--- src/rtl/uart_rx_cfg.sv ---
// uart_rx_cfg: parametrised UART receiver with input synchroniser, parity /
// framing / overrun reporting and a one-word valid/ready holding register.
// Optional feature macro: UART_RX_BREAK_DETECT_EN adds a break_det pulse output
// and keeps break frames out of the holding register.
module uart_rx_cfg #(
    parameter int DATA_BITS   = 8,
    parameter int PARITY_MODE = 0,
    parameter int STOP_BITS   = 1,
    parameter int CLK_PER_BIT = 8
) (
    input  logic                 clk,
    input  logic                 rst,
    input  logic                 serial,
    output logic                 data_valid,
    input  logic                 data_ready,
    output logic [DATA_BITS-1:0] data,
    output logic                 parity_err,
    output logic                 frame_err,
    output logic                 overrun,
    output logic                 busy
`ifdef UART_RX_BREAK_DETECT_EN
    ,
    output logic                 break_det
`endif
);

    localparam int CW = $clog2(CLK_PER_BIT) + 1;
    localparam logic [CW-1:0] CNT_LAST  = CW'(CLK_PER_BIT - 1);
    localparam logic [CW-1:0] CNT_MID   = CW'((CLK_PER_BIT - 1) / 2);
    localparam logic [3:0]    DATA_LAST = 4'(DATA_BITS - 1);
    localparam logic [3:0]    STOP_LAST = 4'(STOP_BITS - 1);
    localparam logic          ODD_PAR   = (PARITY_MODE == 2);

    typedef enum logic [2:0] {IDLE, START, DATA, PARITY, STOP, RECOVER} state_t;

    state_t               state, state_n;
    logic [CW-1:0]        cnt, cnt_n;
    logic [3:0]           bidx, bidx_n;
    logic [DATA_BITS-1:0] shreg, shreg_n;
    logic                 perr, perr_n;
    logic                 ferr, ferr_n;
    logic                 done;
    logic                 frame_ok;
    logic                 s_meta, s;

`ifdef UART_RX_BREAK_DETECT_EN
    // zero_run stays set while every bit from the first data bit through the
    // first stop bit has been sampled low
    logic                 zero_run, zero_n;
    logic                 brk;
`endif

    // two-flop synchroniser, idle-high so reset does not fake a start bit
    always_ff @(posedge clk or posedge rst) begin
        if (rst) begin
            s_meta <= 1'b1;
            s      <= 1'b1;
        end else begin
            s_meta <= serial;
            s      <= s_meta;
        end
    end

    // FSM and frame datapath registers
    always_ff @(posedge clk or posedge rst) begin
        if (rst) begin
            state <= IDLE;
            cnt   <= '0;
            bidx  <= '0;
            shreg <= '0;
            perr  <= 1'b0;
            ferr  <= 1'b0;
`ifdef UART_RX_BREAK_DETECT_EN
            zero_run <= 1'b0;
`endif
        end else begin
            state <= state_n;
            cnt   <= cnt_n;
            bidx  <= bidx_n;
            shreg <= shreg_n;
            perr  <= perr_n;
            ferr  <= ferr_n;
`ifdef UART_RX_BREAK_DETECT_EN
            zero_run <= zero_n;
`endif
        end
    end

    // next-state: bit timing, sampling and frame completion
    always_comb begin
        state_n = state;
        cnt_n   = cnt;
        bidx_n  = bidx;
        shreg_n = shreg;
        perr_n  = perr;
        ferr_n  = ferr;
        done    = 1'b0;
`ifdef UART_RX_BREAK_DETECT_EN
        zero_n  = zero_run;
`endif
        case (state)
            IDLE: begin
                if (!s) begin
                    cnt_n   = '0;
                    state_n = START;
                end
            end
            START: begin
                if (cnt == CNT_MID) begin
                    if (!s) begin
                        cnt_n   = '0;
                        bidx_n  = '0;
                        perr_n  = 1'b0;
                        ferr_n  = 1'b0;
`ifdef UART_RX_BREAK_DETECT_EN
                        zero_n  = 1'b1;
`endif
                        state_n = DATA;
                    end else begin
                        state_n = IDLE;
                    end
                end else begin
                    cnt_n = cnt + 1'b1;
                end
            end
            DATA: begin
                if (cnt == CNT_LAST) begin
                    cnt_n   = '0;
                    shreg_n = {s, shreg[DATA_BITS-1:1]};
                    bidx_n  = bidx + 4'd1;
`ifdef UART_RX_BREAK_DETECT_EN
                    if (s) zero_n = 1'b0;
`endif
                    if (bidx == DATA_LAST) begin
                        bidx_n  = '0;
                        state_n = (PARITY_MODE != 0) ? PARITY : STOP;
                    end
                end else begin
                    cnt_n = cnt + 1'b1;
                end
            end
            PARITY: begin
                if (cnt == CNT_LAST) begin
                    perr_n  = (^shreg) ^ s ^ ODD_PAR;
                    cnt_n   = '0;
                    state_n = STOP;
`ifdef UART_RX_BREAK_DETECT_EN
                    if (s) zero_n = 1'b0;
`endif
                end else begin
                    cnt_n = cnt + 1'b1;
                end
            end
            STOP: begin
                if (cnt == CNT_LAST) begin
                    cnt_n  = '0;
                    bidx_n = bidx + 4'd1;
                    if (!s) ferr_n = 1'b1;
`ifdef UART_RX_BREAK_DETECT_EN
                    if (s && bidx == 4'd0) zero_n = 1'b0;
`endif
                    if (bidx == STOP_LAST) begin
                        done    = 1'b1;
                        bidx_n  = '0;
                        // a clean frame returns straight to IDLE so the next
                        // start bit can follow with no idle time
                        state_n = ferr_n ? RECOVER : IDLE;
                    end
                end else begin
                    cnt_n = cnt + 1'b1;
                end
            end
            RECOVER: begin
                // hold off until the line is released so a stuck-low line
                // cannot look like a fresh start bit
                if (s) state_n = IDLE;
            end
            default: state_n = IDLE;
        endcase
`ifdef UART_RX_BREAK_DETECT_EN
        brk      = done && zero_n;
        if (brk) state_n = RECOVER;
        frame_ok = done && !brk;
`else
        frame_ok = done;
`endif
    end

    // holding register with overrun tracking and valid/ready handshake
    always_ff @(posedge clk or posedge rst) begin
        if (rst) begin
            data_valid <= 1'b0;
            data       <= '0;
            parity_err <= 1'b0;
            frame_err  <= 1'b0;
            overrun    <= 1'b0;
        end else if (frame_ok) begin
            if (!data_valid || data_ready) begin
                data       <= shreg;
                parity_err <= perr;
                frame_err  <= ferr_n;
                data_valid <= 1'b1;
                overrun    <= 1'b0;
            end else begin
                overrun    <= 1'b1;
            end
        end else if (data_valid && data_ready) begin
            data_valid <= 1'b0;
            overrun    <= 1'b0;
            parity_err <= 1'b0;
            frame_err  <= 1'b0;
        end
    end

`ifdef UART_RX_BREAK_DETECT_EN
    // single-cycle break indication at frame completion
    always_ff @(posedge clk or posedge rst) begin
        if (rst) break_det <= 1'b0;
        else     break_det <= brk;
    end
`endif

    assign busy = (state != IDLE);

endmodule

--- config.mk ---
export PLATFORM = asap7
export DESIGN_NAME = uart_rx_cfg
export DESIGN_NICKNAME = d
export VERILOG_FILES = /design/src/rtl/uart_rx_cfg.sv
export SDC_FILE = /design/constraint.sdc
export NUM_CORES = 1
export LEC_CHECK = 0
export BUFFER_PORTS_ARGS = -buffer_cell BUFx2_ASAP7_75t_R
export CAP_MARGIN = 20
export CORE_UTILIZATION = 50
export CORNER = WC
export CTS_BUF_LIST = BUFx2_ASAP7_75t_R BUFx4_ASAP7_75t_R BUFx8_ASAP7_75t_R
export DETAILED_ROUTE_END_ITERATION = 10
export GPL_ROUTABILITY_DRIVEN = 0
export HOLD_SLACK_MARGIN = 10.0
export PLACE_DENSITY = 0.7
export SLEW_MARGIN = 5
export SYNTH_ARGS = -nofsm -noshare
export SYNTH_HDL_FRONTEND = slang
export SYNTH_SLANG_ARGS = --single-unit
--- constraint.sdc ---
# times in ps, capacitances in fF
create_clock -name clk -period 550 [get_ports clk]
set_input_delay 110 -clock clk [delete_from_list [all_inputs] [get_ports clk]]
set_output_delay 110 -clock clk [all_outputs]
set_load 0.5 [all_outputs]
# Yosys cells after proc, flatten, opt, wreduce, memory -nomap -nowiden
# Index checks and enable logic that the tools add are counted.
op_classes:
  addsub: 2
  n_mul: 0
  div: 0
  order_cmp: 0
  eq_ne: 18
  n_shift: 0
  mux: 45
  n_bitwise: 1
  reduce_logical: 18
op_table:
  columns: ["cell", "n"]
  rows:
  - ["4-bit two-way mux", 9]
  - ["3-bit two-way mux", 9]
  - ["4-bit case mux with 3 select lines", 2]
  - ["1-bit two-way mux", 21]
  - ["2-bit inequality test (second input constant)", 9]
  - ["3-bit case mux with 6 select lines", 1]
  - ["3-bit nonzero test", 3]
  - ["4-bit by 1-bit adder with 4-bit output (second input constant)", 2]
  - ["4-bit by 3-bit equality test with 1-bit output (second input constant)", 2]
  - ["8-bit AND reduction", 1]
  - ["8-bit XOR reduction", 1]
  - ["3-bit by 2-bit equality test with 1-bit output (second input constant)", 2]
  - ["3-bit equality test (second input constant)", 2]
  - ["2-bit AND reduction", 3]
  - ["5-bit AND reduction", 1]
  - ["4-bit by 2-bit equality test with 1-bit output (second input constant)", 1]
  - ["4-bit zero test", 1]
  - ["1-bit case mux with 2 select lines", 2]
  - ["4-bit AND reduction", 1]
  - ["2-bit nonzero test", 2]
  - ["3-bit by 1-bit equality test with 1-bit output (second input constant)", 1]
  - ["3-bit zero test", 1]
  - ["3-bit OR reduction", 1]
  - ["2-bit two-way mux", 1]
  - ["5 further kinds", 5]
totals:
  register_bits: 35
  latch_bits: 0
  mem_bits_rw: 0
  romBits: 0
  input_bits: 4
  output_inout_bits: 13
  wordCells: 97
  n_memories: 0

# Depth between registers and ports, before layout
# Gate-level depths: netlist (run 1).
depth:
  depth_word: 7
  ltp_mapped: 9
  mapped_depth_nobuf: 6

# Worst setup path after synthesis (run 1)
# No wires, ideal clock.
synth_path:
  path_kind: "reg-to-reg"
  start: "reg cnt[0]"
  end: "reg bidx[2]"
  setup_ps: 33.5
  arrival_time_ps: 394.1
  required_ps: 516.5
  slack_ps: 122.3
  path_stages_with_launch: 8
  path_buffers: 1
  period_less_slack_ps: 427.7
  path_cell_list: "DFFASRHQNx1 BUFx6f OR3x1 OR2x6 NOR2x2 OR3x2 AND5x1 OR2x2"
synth_between:
  elab_chain_cells: 3
  elab_cells_between_ends: 6
  classes_between: "eq/ne: 5; reduce/logical: 1"
synth_lines:
  columns: ["item", "line_no", "source"]
  rows:
  - ["start, declared", "37", "logic [CW-1:0] cnt, cnt_n;"]
  - ["start signal, assigned", "78", "cnt <= cnt_n;"]
  - ["4-bit by 3-bit equality test with 1-bit output or 4-bit by 2-bit equality test with 1-bit output (tied branches)", "127, 155, 109", null]
  - ["2-bit inequality test (no line)", null, null]
  - ["5-bit AND reduction (no line) *", null, null]
  - ["end signal, assigned", "79", "bidx <= bidx_n;"]
  - ["end, declared", "38", "logic [3:0] bidx, bidx_n;"]
# Mark *: on every way between the ends. The rest lies on a longest branch, timed or not.
# A chain may end at the register's enable or synchronous reset.

# Final worst setup path (run 1)
layout_path:
  start: "reg state[2]"
  end: "out busy"
layout_between:
  elab_chain_cells: 1
layout_lines:
  columns: ["item", "line_no", "source"]
  rows:
  - ["start, declared", "36", "state_t state, state_n;"]
  - ["start signal, assigned", "77", "state <= state_n;"]
  - ["3-bit nonzero test", "223", "assign busy = (state != IDLE);"]
  - ["end, declared", "20", "output logic busy"]
# No other way between the ends.

==> qor.csv, run 1 <==
metric,value,unit
yosys_warnings,1,
max_stage_delay,126,ps
regToRegSetupSlack,69,ps
ys_types,37,
postCtsSetupBuffers,0,
drt_iter0_drc,21,
overflow,0,
detail_route.vias_per_cell,6.03,
finalSetupTns,0,ps
clk_pin_slew,52,ps
cpMaxStageDelayCell,DFFASRHQNx1,
worstSetupPathType,flop to output pin,
cp_top_family,flip-flops,
ios,17,
top_usage_layer,M2,
worstReg2RegEnd,bidx[2]$_DFFE_PP0P_,
cts_max_path_buffers,2,
setup_viol,0,
hold_viol,0,
hold_start,serial,
endpoint_kind,output pin,
worst_pin_slew,175,ps
drive_gt1_share,31.6,%
die-width,9.69,um
ys_seq_area_share,44.9,%
dieHeight,9.69,um
status,"finished, final reports clean",
path_cells,BUFx2 > AND3x1 > INVx1 > BUFx2,
routedWlPerCell,1.45,um
worstPathRequired,440,ps
wl,451,um
yosys-top-cells-area,"DFFASRHQNx1 (45%), OA21x2 (4.8%), INVx1 (4.4%), AOI21x1 (4.3%), XNOR2x2 (4.3%)",
grt_max_degree,28,
path_buf_inv,3,
stdcell_area,33.8,um^2
syn_avg_cell_area,0.146,um^2
min_to,s_meta$_DFF_PP1_,
synth_commonest_cells,"DFFASRHQNx1 (35), INVx1 (30), OA21x2 (14)",
path_max_fanout,9,
rr_startpoint,state[0]$_DFFE_PP0P_,
syn_inst,202,
drc,0,
finalMaxSlewViolations,0,
final_core_utilization,58.8,%
start_kind,flop,
n_antenna_cell,0,
p_per_area,7620,mW/mm^2
cts_sinks,35,
cts_tree,done,
coreArea,57.6,um^2
grt_pass1_wl,758,um
drv_cap,0,
leakage,345,nW
hp-class,input port to flop,
htree_levels,2,
synth_seq_cells,35,
m3_usage,12.4,%
postRouteAntennaNets,0,
timing.fmax,2030,MHz
numCtsBuffers,5,
arrival,382,ps
grt_pass1_vias,1712,
drt_first_pass_iters,3,
synth_top_cell_by_area,DFFASRHQNx1,
reg2regPathDepth,6,
hold_ws,23.3,ps
rsz0062_at_grt,false,
grt_usage,6.49,%
via_count,1882,
max_slew_margin,45.2,%
fin_worst_skew,8.40,ps
crit_top_cell,BUFx2,
io_buffers,16,
netlist_area,29.6,um^2
root_buffer,BUFx2,
yosysMostFrequentCell,DFFASRHQNx1,
die_area,93.9,um^2
ys.flop_type,DFFASRHQNx1,
async_reset_ff_share,100,%
period_minus_slack,492,ps
fin_crit_sh,89.4,%
ir_drop,1.75,mV
insertion_delay,77,ps
num_rows,28,
initial_core_util,51.3,%
dpl.hpwl,346,um
place_area,33.3,um^2
synth_top_cell_area_share,44.9,%
layout.nets,259,
post_cts_resized,0,
worstHoldPathCells,1,
syn_to_final_growth,14.5,%
m2_usage,15.2,%
m4_usage,2.34,%
postCtsHoldBufs,0,
logic make-up after synthesis:
group                  share of synthesized area [%]
other                                          0.148
AND/OR/NAND/NOR                                 21.6
buffers and inverters                           7.94
flip-flops                                      44.9
XOR/XNOR                                        4.88
AO/OA/AOI/OAI                                   20.6
power by group:
part            total, W  internal (W)  switching [W]  leakage (nW)
combinational   0.000133     0.0000738      0.0000591           265
sequential     0.0000953     0.0000748      0.0000204          72.3
clock          0.0000293    0.00000978      0.0000195          7.78
total           0.000258      0.000158      0.0000990           345
cells in the final DEF, fill, tap and decap left out, drive strengths merged, types with 2 or more instances in the layout:
master,count
NAND2,13
OR2,4
AND2,14
OR4,3
AND3,10
AND5,2
NOR2,6
INV,33
BUF,27
AO21,9
OR3,9
AOI21,11
TIEHI,35
AND4,3
AO32,3
OAI21,5
OA211,2
OAI22,3
XNOR2,8
DFFASRHQN,35
OA21,14
worst max path at each step:
stage | from | to | slack, ps | cells past startpoint
2_1_floorplan | cnt[0]$_DFFE_PP0P_ | bidx[2]$_DFFE_PP0P_ | 122 | 7
3_3_place_gp | state[0]$_DFFE_PP0P_ | bidx[2]$_DFFE_PP0P_ | 90 | 6
3_5_place_dp | state[0]$_DFFE_PP0P_ | bidx[2]$_DFFE_PP0P_ | 84 | 6
4_1_cts | state[2]$_DFFE_PP0P_ | busy | 56 | 4
5_1_grt | state[2]$_DFFE_PP0P_ | busy | 44 | 4
6_report | state[2]$_DFFE_PP0P_ | busy | 58 | 4
worst reg2reg max path, stage delays in order (launching register included):
cell	delay, ps
DFFASRHQNx1	148
INVx3	38
AND3x1	54
AND5x2	73
OR3x2	48
AND5x1	65
OR2x2	29
stage by stage:
stage,power (W),cells,worst slack (ps)
global placement,0.000229,304,90.1
detailed placement,0.000230,304,84.0
finish,0.000258,312,58.5
global route,0.000268,312,43.6
CTS,0.000258,312,56.3
floorplan,0.000211,236,122
flip-flops by register name, indices dropped and copies added (netlist names), 3 cells and up:
name and cells:
bidx 4, cnt 4, data 8, shreg 8
state 3
layer usage:
layer / vias to the layer above / routed length, um
M2: 1048 / 185
M3: 82 / 219
M6: 0 / 0
M7: - / 0
M4: 10 / 37
M5: 0 / 9
M1: 742 / -
final cells by class:
class / count / area (um^2)
clock buffers: 6 / 0.437
inverters: 31 / 1.40
tie cells: 35 / 1.53
repair buffers: 21 / 1.53
clock inverters: 2 / 0.146
multi-input cells: 126 / 13.9
fillers: 318 / 23.7
well taps: 56 / 1.63
flip-flops and latches: 35 / 13.3
(Power assumes the default switching activity.)
==> run 2, diff against run 1 <==
--- a/config.mk
+++ b/config.mk
@@ -9,7 +9,6 @@
 export CAP_MARGIN = 20
 export CORE_UTILIZATION = 50
 export CORNER = WC
-export CTS_BUF_LIST = BUFx2_ASAP7_75t_R BUFx4_ASAP7_75t_R BUFx8_ASAP7_75t_R
 export DETAILED_ROUTE_END_ITERATION = 10
 export GPL_ROUTABILITY_DRIVEN = 0
 export HOLD_SLACK_MARGIN = 10.0
==> qor.csv, run 2 (synthesis gave the netlist of run 1 again) <==
metric,value,unit,change
post_cts_resized,0,,unchanged
clk_pin_slew,52,ps,about the same
dr_wl_m3,220,um,was 219 um
fin_crit_sh,89.2,%,was 89.4%
layout.nets,259,,unchanged
root_buffer,BUFx2,,unchanged
finalMaxSlewViolations,0,,unchanged
wl_m4,36,um,was 37 um
wl,452,um,was 451 um
drt_iter0_drc,12,,was 21
status,"finished, final reports clean",,unchanged
drc,0,,unchanged
fin_ws,59.3,ps,was 58.5 ps
hp-class,input port to flop,,unchanged
max_slew_margin,45.2,%,about the same
regArea,13.3,um^2,unchanged
ios,17,,unchanged
n_fill_cell,320,,was 318
grt_max_degree,28,,unchanged
setup_viol,0,,unchanged
path_cells,BUFx2 > AND3x1 > INVx1 > BUFx2,,unchanged
m2_length,185,um,unchanged
dieHeight,9.69,um,unchanged
overflow,0,,unchanged
io_buffers,16,,unchanged
grt_usage,6.50,%,was 6.49%
finalSetupTns,0,ps,unchanged
die-width,9.69,um,unchanged
postCtsHoldBufs,0,,unchanged
period_minus_slack,491,ps,was 492 ps
cpMaxStageDelayCell,DFFASRHQNx1,,unchanged
initial_core_util,51.3,%,unchanged
worstSetupPathType,flop to output pin,,unchanged
path_max_fanout,9,,unchanged
fin_worst_skew,8.69,ps,was 8.40 ps
die_area,93.9,um^2,unchanged
cts_tree,done,,unchanged
worst_pin_slew,176,ps,was 175 ps
place_ws,84.0,ps,unchanged
drive_gt1_share,31.6,%,unchanged
num_rows,28,,unchanged
insertion_delay,78,ps,was 77 ps
hold_ws,22.8,ps,was 23.3 ps
n_antenna_cell,0,,unchanged
cts_sinks,35,,unchanged
routedWlPerCell,1.45,um,about the same
endpoint_kind,output pin,,unchanged
rsz0062_at_grt,false,,unchanged
syn_to_final_growth,15.0,%,was 14.5%
worstPathRequired,440,ps,about the same
postCtsSetupBuffers,0,,unchanged
grt_pass1_vias,1724,,was 1712
max_stage_delay,126,ps,about the same
drv_cap,0,,unchanged
ir_drop,1.76,mV,was 1.75 mV
coreArea,57.6,um^2,unchanged
arrival,381,ps,was 382 ps
hold_viol,0,,unchanged
start_kind,flop,,unchanged
mostFrequentLayoutCells,"DFFASRHQNx1 (35), TIEHIx1 (35), INVx1 (29)",,unchanged
grt_pass1_wl,759,um,was 758 um
postRouteAntennaNets,0,,unchanged
via_count,1887,,was 1882
p_per_area,7740,mW/mm^2,was 7620 mW/mm^2
cts_max_path_buffers,2,,unchanged
crit_top_cell,BUFx2,,unchanged
timing.fmax,2040,MHz,was 2030 MHz
leakage,348,nW,was 345 nW
dpl.hpwl,346,um,unchanged
detail_route.vias_per_cell,6.05,,was 6.03
drt_first_pass_iters,3,,unchanged
multi_input_area,13.9,um^2,unchanged
numCtsBuffers,5,,unchanged
htree_levels,2,,unchanged
largest_registers,"data (8), shreg (8)",,unchanged
run 2: cell count changes in the layout (fill, tap and decap cells not counted), sizes merged:
cell | previous run | this run
BUF | 27 | 28
INV | 33 | 32
run 2: cell type report:
class	instances	area share, %
Multi-Input combinational cell	126	40.9
Sequential cell	35	39.0
Tap cell	56	4.80
Timing Repair Buffer	21	4.50
Tie cell	35	4.50
Inverter	31	4.12
Clock buffer	7	1.89
Clock inverter	1	0.257
run 2: metal layers:
metal / global-route usage [%] / vias up / share of wire, %
M1: - / 742 / -
M2: 15.2 / 1049 / 41
M3: 12.4 / 85 / 49
M4: 2.34 / 11 / 8.0
M5: 1.93 / 0 / 2.0
M6: 0 / 0 / 0
M7: 0 / - / 0
run 2: final timing paths:
check	startpoint	end	slack, ps	depth (start not counted)
max in group asynchronous	rst	bidx[0]$_DFFE_PP0P_	354	3
worst min-delay path	serial	s_meta$_DFF_PP1_	23	1
min in group asynchronous	rst	data[2]$_DFFE_PP0P_	64	2
worst max register to register	state[0]$_DFFE_PP0P_	bidx[2]$_DFFE_PP0P_	71	6
worst min register to register	s_meta$_DFF_PP1_	s$_DFF_PP1_	69	1
worst max-delay path	state[2]$_DFFE_PP0P_	busy	59	4
run 2: through the flow:
stage	cells	cell area, um^2	total power (W)	utilization, %
floorplan	236	31.0	0.000211	-
global placement	304	33.3	0.000229	57.8
detailed placement	304	33.3	0.000230	57.8
CTS	312	34.0	0.000264	59.0
global route	312	34.0	0.000273	59.0
finish	312	34.0	0.000263	59.0
run 2: critical path: cells and delay by family (launching register included):
kind / cells / cell delay [ps]
buf+inv: 3 / 123
flops: 1 / 126
simple gates: 1 / 53
run 2: power breakdown:
group | leakage (nW) | internal [W] | switching (W)
logic | 265 | 0.0000738 | 0.0000590
registers | 72.3 | 0.0000748 | 0.0000203
clock network | 11.3 | 0.0000153 | 0.0000195
total | 348 | 0.000164 | 0.0000988
==> run 3, diff against run 2 <==
--- a/config.mk
+++ b/config.mk
@@ -5,6 +5,7 @@
 export SDC_FILE = /design/constraint.sdc
 export NUM_CORES = 1
 export LEC_CHECK = 0
+export ABC_AREA = 1
 export BUFFER_PORTS_ARGS = -buffer_cell BUFx2_ASAP7_75t_R
 export CAP_MARGIN = 20
 export CORE_UTILIZATION = 50
==> qor.csv, run 3 <==
metric,value,unit,change
status,"finished, final reports clean",,unchanged
fin_crit_sh,90.3,%,was 89.2%
synth_top_cell_by_area,DFFASRHQNx1,,unchanged
drive_gt1_share,23.5,%,was 31.6%
die-width,9.84,um,was 9.69 um
drv_cap,0,,unchanged
setup_viol,0,,unchanged
ir_drop,1.92,mV,was 1.76 mV
dieHeight,9.84,um,was 9.69 um
endpoint_kind,output pin,,unchanged
synth_commonest_cells,"INVx1 (42), DFFASRHQNx1 (35), OAI21x1 (29)",,"was DFFASRHQNx1 (35), INVx1 (30), OA21x2 (14)"
largest_registers,"data (8), shreg (8)",,unchanged
hp-class,input port to flop,,unchanged
cts_tree,done,,unchanged
hold_viol,0,,unchanged
mostFrequentLayoutCell,INVx1,,
leakage,361,nW,was 348 nW
worstSetupPathType,flop to output pin,,unchanged
ys_seq_area_share,43.2,%,was 44.9%
routedWlPerCell,1.32,um,was 1.45 um
yosys-top-cells-area,"DFFASRHQNx1 (43%), OAI21x1 (11%), NAND2x1 (6.5%), NOR2x1 (6.5%), INVx1 (6.0%)",,"was DFFASRHQNx1 (45%), OA21x2 (4.8%), INVx1 (4.4%), AOI21x1 (4.3%), XNOR2x2 (4.3%)"
grt_usage,6.18,%,was 6.50%
postCtsHoldBufs,0,,unchanged
detail_route.vias_per_cell,5.63,,was 6.05
rsz0062_at_grt,false,,unchanged
coreArea,58.8,um^2,was 57.6 um^2
numCtsBuffers,5,,unchanged
dp_cells,329,,was 304
finalSetupTns,0,ps,unchanged
grt_pass1_vias,1732,,was 1724
m3_usage,10.8,%,was 12.4%
drt_first_pass_iters,3,,unchanged
wl,445,um,was 452 um
layout.nets,284,,was 259
power,0.000232,W,was 0.000263 W
yosysMostFrequentCell,INVx1,,was DFFASRHQNx1
synth_top_cell_area_share,43.2,%,was 44.9%
async_reset_ff_share,100,%,unchanged
dpl.hpwl,340,um,was 346 um
ys.flop_type,DFFASRHQNx1,,unchanged
syn_avg_cell_area,0.137,um^2,was 0.146 um^2
cts_max_path_buffers,2,,unchanged
root_buffer,BUFx2,,unchanged
ys_types,28,,was 37
drt_iter0_drc,9,,was 12
post_cts_resized,0,,unchanged
top_usage_layer,M2,,unchanged
via_count,1898,,was 1887
fin_worst_skew,8.65,ps,was 8.69 ps
period_minus_slack,497,ps,was 491 ps
clk_pin_slew,51,ps,was 52 ps
worstPathRequired,440,ps,about the same
grt_pass1_wl,778,um,was 759 um
m4_usage,2.29,%,was 2.34%
mostFrequentLayoutCells,"INVx1 (41), DFFASRHQNx1 (35), TIEHIx1 (35)",,"was DFFASRHQNx1 (35), TIEHIx1 (35), INVx1 (29)"
die_area,96.8,um^2,was 93.9 um^2
layout.cells.non_filler,337,,was 312
max_slew_margin,47.5,%,was 45.2%
start_kind,flop,,unchanged
p_per_area,6550,mW/mm^2,was 7740 mW/mm^2
cts_sinks,35,,unchanged
syn_to_final_growth,15.4,%,was 15.0%
n_fill_cell,344,,was 320
num_rows,28,,unchanged
htree_levels,2,,unchanged
arrival,387,ps,was 381 ps
grt_max_degree,25,,was 28
n_antenna_cell,0,,unchanged
ios,17,,unchanged
postCtsSetupBuffers,0,,unchanged
drc,0,,unchanged
worst_pin_slew,168,ps,was 176 ps
insertion_delay,77,ps,was 78 ps
finalMaxSlewViolations,0,,unchanged
synth_seq_cells,35,,unchanged
timing.fmax,2010,MHz,was 2040 MHz
yosys_warnings,1,,unchanged
initial_core_util,52.3,%,was 51.3%
syn_inst,225,,was 202
m2_usage,15.5,%,was 15.2%
path_max_fanout,6,,was 9
hold_ws,27.0,ps,was 22.8 ps
netlist_area,30.7,um^2,was 29.6 um^2
postRouteAntennaNets,0,,unchanged
overflow,0,,unchanged
place_ws,88.6,ps,was 84.0 ps
io_buffers,16,,unchanged
fin_ws,53.2,ps,was 59.3 ps
-- run 3: cell count changes after synthesis, sizes merged, moves of 10 or more --
cell   previous run  this run
INV              31        46
AND2             14         4
OAI21             5        29
NAND2            13        25
AOI21            11         1
NOR2              6        24
-- run 3: critical path, stage by stage, from the launching register on --
cell and delay (ps):
DFFASRHQNx1 128, INVx1 61, NOR2x1 54, INVx1 33, BUFx2 33
-- run 3: cell families after synthesis --
| group | after synthesis | share of synthesized area [%] |
|---|---|---|
| buffers and inverters | 50 | 8.21 |
| flip-flops | 35 | 43.2 |
| AO/OA/AOI/OAI | 62 | 21.8 |
| XOR/XNOR | 9 | 4.70 |
| other | 1 | 0.142 |
| AND/OR/NAND/NOR | 68 | 21.9 |
-- run 3: report_power, final --
group | internal [W] | switching, W | leakage, nW | total (W)
clock network | 0.0000153 | 0.0000194 | 11.3 | 0.0000347
registers | 0.0000581 | 0.0000118 | 76.7 | 0.0000700
logic | 0.0000493 | 0.0000780 | 273 | 0.000128
-- run 3: layout make-up --
type	instances	area, um^2	area share, %
flip-flops and latches	35	13.3	37.4
clock buffers	7	0.642	1.81
tie cells	35	1.53	4.32
well taps	56	1.63	4.61
repair buffers	18	1.31	3.70
clock inverters	1	0.0875	0.247
inverters	46	2.08	5.88
multi-input cells	139	14.9	42.0
-- run 3: worst paths after layout --
kind / startpoint / end / slack [ps] / cells after the start
min reg2reg: s_meta$_DFF_PP1_ / s$_DFF_PP1_ / 67 / 1
min in group asynchronous: rst / parity_err$_DFFE_PP0P_ / 62 / 2
max in group asynchronous: rst / shreg[3]$_DFFE_PP0P_ / 353 / 3
max reg2reg: cnt[0]$_DFFE_PP0P_ / data[2]$_DFFE_PP0P_ / 76 / 6
max: state[0]$_DFFE_PP0P_ / busy / 53 / 4
min: serial / s_meta$_DFF_PP1_ / 27 / 1
-- run 3: stage by stage --
| step | instance area [um^2] | utilization, % |
|---|---|---|
| 3_3_place_gp | 34.7 | 59.1 |
| 4_1_cts | 35.4 | 60.3 |
| 6_report | 35.4 | 60.3 |
| 2_1_floorplan | 32.2 | - |
| 3_5_place_dp | 34.7 | 59.1 |
| 5_1_grt | 35.4 | 60.3 |
-- run 3: routing by layer --
metal,share of wire [%],wire length [um],up-vias
M4,7.2,32,16
M1,-,-,779
M7,0,0,-
M5,2.0,9,0
M6,0,0,0
M3,45,202,75
M2,45,201,1028
